**config.mk**
```make
export PLATFORM = ihp-sg13g2
export DESIGN_NAME = polylut_flow_ctrl
export DESIGN_NICKNAME = d
export VERILOG_FILES = /design/src/rtl/polylut_flow_ctrl.sv
export SDC_FILE = /design/constraint.sdc
export NUM_CORES = 1
export LEC_CHECK = 0
export ABC_AREA = 1
export BUFFER_PORTS_ARGS = -buffer_cell sg13g2_buf_2
export CELL_PAD_IN_SITES_DETAIL_PLACEMENT = 2
export CELL_PAD_IN_SITES_GLOBAL_PLACEMENT = 2
export CORE_MARGIN = 20
export CORE_UTILIZATION = 44
export CTS_CLUSTER_DIAMETER = 150
export CTS_CLUSTER_SIZE = 7
export DETAILED_ROUTE_END_ITERATION = 8
export MAX_ROUTING_LAYER = Metal4
export PLACE_DENSITY = 0.85
export REMOVE_ABC_BUFFERS = 1
export SYNTH_ARGS = -nofsm -noshare
export SYNTH_HDL_FRONTEND = slang
export SYNTH_SLANG_ARGS = --single-unit
```
**constraint.sdc**
```tcl
create_clock -name clk -period 4.6 [get_ports clk]
set_input_delay 0.23 -clock clk [delete_from_list [all_inputs] [get_ports clk]]
set_output_delay 0.23 -clock clk [all_outputs]
set_load 0.01 [all_outputs]
```
**src/rtl/polylut_flow_ctrl.sv**
```systemverilog
// polylut_flow_ctrl: valid/ready wrapper with credit-limited admission around a fixed-latency, stall-free pipeline
// Ports:
//   clk, rst            clock (rising edge), asynchronous active-low reset
//   in_valid/in_ready   sample handshake into the pipeline input
//   pipe_out            pipeline output, captured LATENCY edges after accept
//   out_valid/out_data  first-word-fall-through result FIFO head
//   out_ready           consumer pop
//   flush               discard all in-flight and buffered results (honoured in RUN only)
//   busy                any credit in use or not in RUN
//   in_count/out_count  wrapping accept/delivery counters
//   ovf_err             sticky: capture attempted into a full FIFO
module polylut_flow_ctrl #(
    parameter int LATENCY    = 12,
    parameter int OUT_W      = 20,
    parameter int FIFO_DEPTH = 16,
    parameter int CNT_W      = 32
) (
    input  logic             clk,
    input  logic             rst,
    input  logic             in_valid,
    output logic             in_ready,
    input  logic [OUT_W-1:0] pipe_out,
    output logic             out_valid,
    output logic [OUT_W-1:0] out_data,
    input  logic             out_ready,
    input  logic             flush,
    output logic             busy,
    output logic [CNT_W-1:0] in_count,
    output logic [CNT_W-1:0] out_count,
    output logic             ovf_err
);
    localparam int AW = $clog2(FIFO_DEPTH);

    typedef enum logic [1:0] {RUN, DRAIN, CLR} state_t;

    state_t             state_q, state_d;
    logic [LATENCY-1:0] vsr_q, vsr_d;
    logic [AW:0]        used_q, used_d, wr_q, wr_d, rd_q, rd_d;
    logic [CNT_W-1:0]   in_cnt_q, in_cnt_d, out_cnt_q, out_cnt_d;
    logic               ovf_q, ovf_d;
    logic [OUT_W-1:0]   mem_q [FIFO_DEPTH];
    logic               acc, pop, cap, empty, full, run, wr_en;

    always_ff @(posedge clk or negedge rst) begin
        if (!rst) state_q <= RUN;
        else      state_q <= state_d;
    end

    // DRAIN waits for the last tracked sample to leave the pipeline before clearing
    always_comb begin
        state_d = state_q == RUN   ? (flush ? DRAIN : RUN) :
                  state_q == DRAIN ? (vsr_q == '0 ? CLR : DRAIN) : RUN;
    end

    // rst gating keeps in_ready low while reset is held
    always_comb begin
        run       = state_q == RUN;
        in_ready  = rst & run & (used_q < (AW+1)'(FIFO_DEPTH));
        out_valid = run & ~empty;
        busy      = (used_q != '0) | ~run;
    end

    always_comb begin
        empty     = wr_q == rd_q;
        full      = (wr_q ^ rd_q) == {1'b1, {AW{1'b0}}};
        acc       = in_valid & in_ready;
        pop       = out_valid & out_ready;
        cap       = vsr_q[LATENCY-1];
        // a pop in the same cycle frees the slot, so a full FIFO can still accept
        wr_en     = cap & run & (~full | pop);
        vsr_d     = {vsr_q[LATENCY-2:0], acc};
        used_d    = state_q == CLR ? '0 : used_q + (AW+1)'(acc) - (AW+1)'(pop);
        wr_d      = state_q == CLR ? '0 : wr_q + (AW+1)'(wr_en);
        rd_d      = state_q == CLR ? '0 : rd_q + (AW+1)'(pop);
        in_cnt_d  = in_cnt_q + CNT_W'(acc);
        out_cnt_d = out_cnt_q + CNT_W'(pop);
        ovf_d     = ovf_q | (cap & run & full & ~pop);
        out_data  = out_valid ? mem_q[rd_q[AW-1:0]] : '0;
    end

    always_ff @(posedge clk or negedge rst) begin
        if (!rst) begin
            vsr_q     <= '0;
            used_q    <= '0;
            wr_q      <= '0;
            rd_q      <= '0;
            in_cnt_q  <= '0;
            out_cnt_q <= '0;
            ovf_q     <= 1'b0;
        end else begin
            vsr_q     <= vsr_d;
            used_q    <= used_d;
            wr_q      <= wr_d;
            rd_q      <= rd_d;
            in_cnt_q  <= in_cnt_d;
            out_cnt_q <= out_cnt_d;
            ovf_q     <= ovf_d;
        end
    end

    always_ff @(posedge clk) begin
        if (wr_en) mem_q[wr_q[AW-1:0]] <= pipe_out;
    end

    assign in_count  = in_cnt_q;
    assign out_count = out_cnt_q;
    assign ovf_err   = ovf_q;
endmodule

```
==> results.py, run 1 <==
metrics = {
    "critical_path": {
        "crit_required_ns": 4.80,
        "reg2regPathDepth": 17,
        "start_kind": "flip-flop",
        "timing.rr.end": "out_count[29]$_DFF_PN0_",
        "critPathCaptureType": "flip-flop",
        "crit_arrival_ns": 3.75,
        "r2r_start": "rd_q[2]$_DFF_PN0_",
        "critPathMaxFanout": 8,
        "criticalPathCategory": "flip-flop to flip-flop",
        "reg2reg_slack_ns": 1.05,
    },
    "yosys": {
        "synth-seq-area-share_pct": 57.8,
        "ys_seq_elements": 414,
        "netlist_instances": 2194,
        "yosys_warnings": 1,
        "syn_avg_cell_area_sq_um": 16.0,
        "synthesis.area_sq_um": 35100,
        "ys_types": 29,
    },
    "global_routing": {
        "grt_max_degree": 17,
        "grt_overflow_total": 0,
        "antenna_found_initial": 0,
        "track_usage_pct": 15.0,
        "grt_pass1_wl_um": 133000,
        "grt_pass1_vias": 17900,
    },
    "cts": {
        "clk_path_buf_depth": 3,
        "cts_made_buffers": 77,
        "clkTransAtPathRegs_ns": 0.02,
        "post_cts_resized": 0,
        "clock_latency_ns": 0.32,
        "cts.hold.buffers_added": 0,
        "cts.sinks": 414,
        "htree_levels": 4,
        "cts_setup_buffers": 0,
        "clock-root-buffer": "buf_16",
        "tritoncts": "built",
    },
    "job": {
        "cap_violations": 0,
    },
    "floorplan": {
        "die_height_um": 322,
        "coreArea_sq_um": 77700,
        "ioPinCount": 113,
        "start_util_pct": 45.1,
        "die_area_sq_um": 104000,
        "rows": 73,
        "dieWidth_um": 322,
        "n_tap_cell": 0,
    },
    "placement": {
        "hpwl_um": 61900,
        "port_buffers": 112,
        "place.gp.congestion": 0.576,
        "dpl_cell_area_sq_um": 38700,
        "dpl.cell_count": 2674,
    },
    "timing": {
        "rsz0062_at_grt": "false",
        "hold_slack_ns": 0.110,
        "drv_fanout": 1,
        "clock_skew_ns": 0.00833,
        "setup_viol": 0,
        "relSlewSlack_pct": 81.8,
        "hold_viol_final": 0,
        "worstMarginPinSlew_ns": 0.457,
        "period_needed_ns": 3.55,
        "slew_viol_final": 0,
        "max_freq_ghz": 0.281,
        "period_share_pct": 77.3,
        "tns_ns": 0,
    },
    "pwr": {
        "power_density_nw_per_um2": 268,
        "total_power_mw": 11.4,
        "leakagePower_nw": 2390,
        "peakVddDrop_v": 0.00765,
    },
    "cells_and_area": {
        "nNetsFinal": 2778,
        "area_delta_synth_final_pct": 21.0,
        "layout_commonest_cell": "o21ai_1",
        "drive_above_1_share_pct": 8.05,
        "layout_common_cells": "o21ai_1 (490), dfrbpq_1 (414), nand2_1 (370)",
        "instances_no_fill": 2757,
        "final_design_area_no_fill_sq_um": 42500,
        "antennaDiodeCount": 0,
    },
    "detailed_routing": {
        "routed_via_density": 5.97,
        "wirelength_um": 86200,
        "wirelength_metal2_um": 49700,
        "vias": 16500,
        "drtPass1Iterations": 5,
        "wl_metal3_um": 35000,
        "drt.antenna.violating_nets": 0,
        "metal4WireLength_um": 1570,
        "wire_per_inst_um": 31.3,
        "drc_errors": 0,
        "drt_iter0_drc": 643,
    },
    "outcome": {
        "outcome": "finished with violations",
        "violations": "max-fanout violations",
    },
    "hold_path": {
        "holdPathStages": 3,
        "hold-path-endpoint": "state_q[0]$_DFF_PN0_",
        "hp-class": "input pin to flip-flop",
        "holdCritStartpoint": "flush",
    },
}
-- layer usage --
layer   vias up  GRT usage (%)  share of wire, %
Metal2     7914           28.6                58
Metal1     8337              -                 -
Metal3      216           15.8                41
Metal5        -              -                 0
Metal4        0          0.251               1.8
-- worst max path at each step --
stage,from,to,cells after the start
CTS,rd_q[2]$_DFF_PN0_,out_count[30]$_DFF_PN0_,17
global placement,rd_q[2]$_DFF_PN0_,out_count[31]$_DFF_PN0_,17
global route,rd_q[2]$_DFF_PN0_,out_count[30]$_DFF_PN0_,17
finish,rd_q[2]$_DFF_PN0_,out_count[29]$_DFF_PN0_,17
floorplan,rd_q[2]$_DFF_PN0_,mem_q[13][0]$_DFFE_PP_,14
detailed placement,rd_q[2]$_DFF_PN0_,out_count[30]$_DFF_PN0_,17
-- metrics by stage --
| stage | worst slack (ns) | utilization [%] |
|---|---|---|
| global placement | 1.68 | 49.8 |
| detailed placement | 1.26 | 49.8 |
| finish | 1.05 | 54.6 |
| CTS | 1.04 | 54.6 |
| floorplan | -1.12 | - |
| global route | 0.697 | 54.6 |
-- area by class of cell --
cell class | count | area, sq um
fillers | 4781 | 35300
flip-flops and latches | 414 | 20300
multi-input cells | 1360 | 12100
clock buffers | 82 | 3720
repair buffers | 350 | 2740
tie cells | 320 | 2320
inverters | 230 | 1270
clock inverters | 1 | 5.44
-- where the power goes --
part | switching, mW | total (mW) | internal, mW
combinational | 1.40 | 2.04 | 0.647
clock | 1.21 | 3.79 | 2.59
sequential | 0.155 | 5.53 | 5.37
total | 2.76 | 11.4 | 8.61
-- worst max-delay path, cell delays in order, from the launching register on --
cell      delay [ns]
dfrbpq_1        0.28
xnor2_1         0.13
nand2_1         0.07
nor2_1          0.05
nand2_1         0.05
nand4_1         0.22
nor3_2          0.21
nand4_1         0.38
nor3_2          0.31
nand4_1         0.27
nor3_2          0.21
nand3_1         0.30
nor3_2          0.22
nand3_1         0.28
nor2_1          0.25
nand3_1         0.12
nand2_1         0.06
nand2_1         0.04
-- cells in the mapped netlist (all sizes together) --
| library cell | n | area share [%] |
|---|---|---|
| nor2 | 33 | 0.69 |
| buf | 189 | 4.0 |
| tiehi | 1 | 0.021 |
| a21oi | 175 | 4.5 |
| nand2 | 381 | 8.0 |
| dfrbpq | 414 | 58 |
| nand3b | 1 | 0.036 |
| nand3 | 144 | 3.7 |
| inv | 230 | 3.6 |
| o21ai | 490 | 13 |
| nor2b | 22 | 0.62 |
| and3 | 20 | 0.72 |
| xor2 | 22 | 0.91 |
| nor4 | 5 | 0.19 |
| xnor2 | 32 | 1.3 |
| nand4 | 5 | 0.16 |
| a21o | 2 | 0.072 |
| nor3 | 25 | 0.81 |
| and2 | 3 | 0.078 |
-- state kept, by name, indices dropped and copies added (netlist names) --
register and cells:
ovf_err 1, state_q 2, vsr_q 12, out_count 32, mem_q 320, in_count 32
wr_q 5, rd_q 5, used_q 5
-- cell families after synthesis --
kind of cell / synth area share, %
AO/OA/AOI/OAI: 17.3
AND/OR/NAND/NOR: 15.0
buffers and inverters: 7.63
flip-flops: 57.8
XOR/XNOR: 2.23
other: 0.0207
(Power assumes the default switching activity.)
==> inputs of run 2 (changes only) <==
ABC_AREA = 0   (was 1)
CORE_UTILIZATION = 46   (was 44)
PLACE_DENSITY = 0.78   (was 0.85)
clock period = 3.6 ns   (was 4.6 ns; I/O delays follow)
==> run 2 against run 1 <==
Compared with the run above:
- the run still ends with max-fanout violations unresolved
- global-route usage shrank 2.7 points
- critical path depth down 9
- die area down 3.9%
- core utilization rose by 1.1 points
- count of clock-buffer cells in the layout is the same
- sequential share of layout area grew 0.76 points
- combinational power is 28% higher
- critical path type is now flip-flop to primary output
==> results.py, run 2 <==
metrics = {
    "hold_path": {
        "hold-path-endpoint": "mem_q[12][8]$_DFFE_PP_",
        "holdCritStartpoint": "pipe_out[8]",
        "hp-class": "input pin to flip-flop",
        "holdPathStages": 3,
    },
    "floorplan": {
        "coreArea_sq_um": 75000,
        "start_util_pct": 46.7,
        "n_tap_cell": 0,
        "rows": 72,
        "ioPinCount": 113,
        "die_area_sq_um": 99800,
        "dieWidth_um": 316,
        "die_height_um": 316,
    },
    "detailed_routing": {
        "routed_via_density": 6.15,
        "drt_iter0_drc": 378,
        "drtPass1Iterations": 4,
        "vias": 11300,
        "drt.antenna.violating_nets": 0,
        "metal4WireLength_um": 270,
        "wirelength_metal2_um": 37300,
        "drc_errors": 0,
        "wirelength_um": 68100,
        "wl_metal3_um": 30600,
        "wire_per_inst_um": 37.2,
    },
    "cells_and_area": {
        "antennaDiodeCount": 0,
        "fin_util_pct": 55.7,
        "drive_above_1_share_pct": 11.2,
        "nNetsFinal": 1852,
        "largest_reg_flops": 320,
        "final_design_area_no_fill_sq_um": 41800,
        "layout_commonest_cell": "dfrbpq_1",
        "area_delta_synth_final_pct": 19.3,
        "layout_common_cells": "dfrbpq_1 (414), mux2_1 (330), tiehi (320)",
    },
    "yosys": {
        "syn_avg_cell_area_sq_um": 26.7,
        "synth_area_leader_cell": "dfrbpq_1",
        "synthXorXnorAreaFrac_pct": 3.07,
        "ys_types": 35,
        "synthMostInstantiatedCell": "dfrbpq_1",
        "synth-seq-area-share_pct": 57.9,
        "synthTopCellsByArea": "dfrbpq_1 (58%), mux2_1 (17%), mux4_1 (11%), xnor2_1 (2.7%), buf_1 (1.7%)",
        "synthesis.area_sq_um": 35000,
        "synth.area.mux_share_pct": 28.0,
        "yosys_warnings": 1,
        "netlist.area_leader.share_pct": 57.9,
        "ys_seq_elements": 414,
        "synth_comb_area_leader": "multiplexers",
        "netlist_instances": 1314,
        "yosys.area_share.simple_pct": 5.56,
        "synth_ff_type": "dfrbpq_1",
        "synth_common_cells": "dfrbpq_1 (414), mux2_1 (330), mux4_1 (100), buf_1 (80), xnor2_1 (64)",
        "synth-compound-area-share_pct": 0.425,
    },
    "pwr": {
        "power_density_nw_per_um2": 346,
        "total_power_mw": 14.4,
        "leakagePower_nw": 2340,
        "peakVddDrop_v": 0.00469,
    },
    "critical_path": {
        "crit_arrival_ns": 2.62,
        "crit_top_cell": "buf_1",
        "crit_required_ns": 3.42,
        "cpPeakStageDelay_ns": 0.41,
        "crit_chain": "buf_1 -> buf_1 -> buf_1 -> buf_1 -> mux4_1 -> mux4_1 -> and2_1 -> buf_2",
        "criticalPathCategory": "flip-flop to primary output",
        "reg2reg_slack_ns": 1.40,
        "critical-path-top-delay-family": "buffers and inverters",
        "start_kind": "flip-flop",
        "critPathMaxFanout": 8,
        "r2r_start": "wr_q[2]$_DFF_PN0_",
        "timing.rr.end": "mem_q[14][9]$_DFFE_PP_",
        "critPathCaptureType": "primary output",
        "reg2regPathDepth": 7,
        "crit_buf_inv": 5,
        "slowest_stage": "buf_1",
    },
    "timing": {
        "clock_skew_ns": 0.00984,
        "period_needed_ns": 2.80,
        "rsz0062_at_grt": "false",
        "relSlewSlack_pct": 64.9,
        "slew_viol_final": 0,
        "hold_slack_ns": 0.145,
        "max_freq_ghz": 0.357,
        "period_share_pct": 77.8,
        "hold_viol_final": 0,
        "drv_fanout": 1,
        "worstMarginPinSlew_ns": 0.881,
        "setup_viol": 0,
    },
    "global_routing": {
        "grt_pass1_wl_um": 103000,
        "grt_max_degree": 17,
        "antenna_found_initial": 0,
        "grt_overflow_total": 0,
        "track_usage_pct": 12.3,
        "grt_pass1_vias": 13100,
    },
    "cts": {
        "post_cts_resized": 0,
        "clkTransAtPathRegs_ns": 0.02,
        "clock_latency_ns": 0.40,
        "clock-root-buffer": "buf_8",
        "cts_made_buffers": 77,
        "cts_setup_buffers": 0,
        "htree_levels": 4,
        "tritoncts": "built",
        "cts.sinks": 414,
        "clk_path_buf_depth": 3,
    },
    "job": {
        "cap_violations": 0,
    },
    "placement": {
        "dpl_cell_area_sq_um": 37700,
        "port_buffers": 112,
        "hpwl_um": 49200,
        "place.gp.congestion": 0.574,
    },
    "outcome": {
        "violations": "max-fanout violations",
        "outcome": "finished with violations",
    },
}
## run 2: cell count changes after synthesis, moves of 100 or more
cell	delta
a21oi_1	-169
buf_1	-100
inv_1	-209
mux2_1	+330
mux4_1	+100
nand2_1	-347
nand3_1	-106
o21ai_1	-484
## run 2: repair_timing
item	4_1_cts	5_1_grt
hold endpoints to repair	48	0
endpoints found under the setup margin	0	0
hold buffers	22	0
## run 2: layout make-up
type	instances	area (sq um)
clock buffer	82	3700
clock inverter	1	5.44
fill	4004	33200
inverter	19	103
multi-input combinational	719	13000
sequential	414	20300
tie	320	2320
timing repair buffer	276	2410
## run 2: routing by layer
metal	up-vias	share of wire, %	track usage [%]
Metal1	5859	-	-
Metal5	-	0	-
Metal2	5356	55	21.8
Metal3	48	45	14.5
Metal4	0	0.40	0.0342
## run 2: cells by family after synthesis
logic type / after synthesis
DFF: 414
xor gates and xnor gates: 74
AOI/OAI and AO/OA: 15
buffers and inverters: 180
muxes: 430
and+or+nand+nor: 200
other: 1
## run 2: through the flow
step | std cells | TNS, ns | worst slack [ns]
floorplan | 1472 | -228.18 | -0.753
global placement | 1726 | 0 | 1.26
detailed placement | 1726 | 0 | 1.17
CTS | 1831 | 0 | 0.729
global route | 1831 | 0 | 0.605
finish | 1831 | 0 | 0.799
## run 2: report_power, final
group	internal, mW	total, mW	switching [mW]
Combinational	1.60	2.62	1.02
Clock	3.28	4.79	1.50
Sequential	6.83	7.04	0.206
## run 2: how the worst max path moves through the flow
stage | cells after the start | from | slack, ns | to
after floorplan | 5 | rd_q[2]$_DFF_PN0_ | -0.75 | mem_q[0][0]$_DFFE_PP_
after global placement | 8 | rd_q[2]$_DFF_PN0_ | 1.26 | out_data[15]
after detailed placement | 8 | rd_q[2]$_DFF_PN0_ | 1.17 | out_data[15]
after CTS | 8 | rd_q[2]$_DFF_PN0_ | 0.73 | out_data[15]
after global routing | 8 | rd_q[2]$_DFF_PN0_ | 0.61 | out_data[15]
final | 8 | rd_q[2]$_DFF_PN0_ | 0.80 | out_data[16]
## run 2: worst min-delay path, stage by stage
cell and delay, ns:
buf_2 0.06, buf_1 0.13, mux2_1 0.14
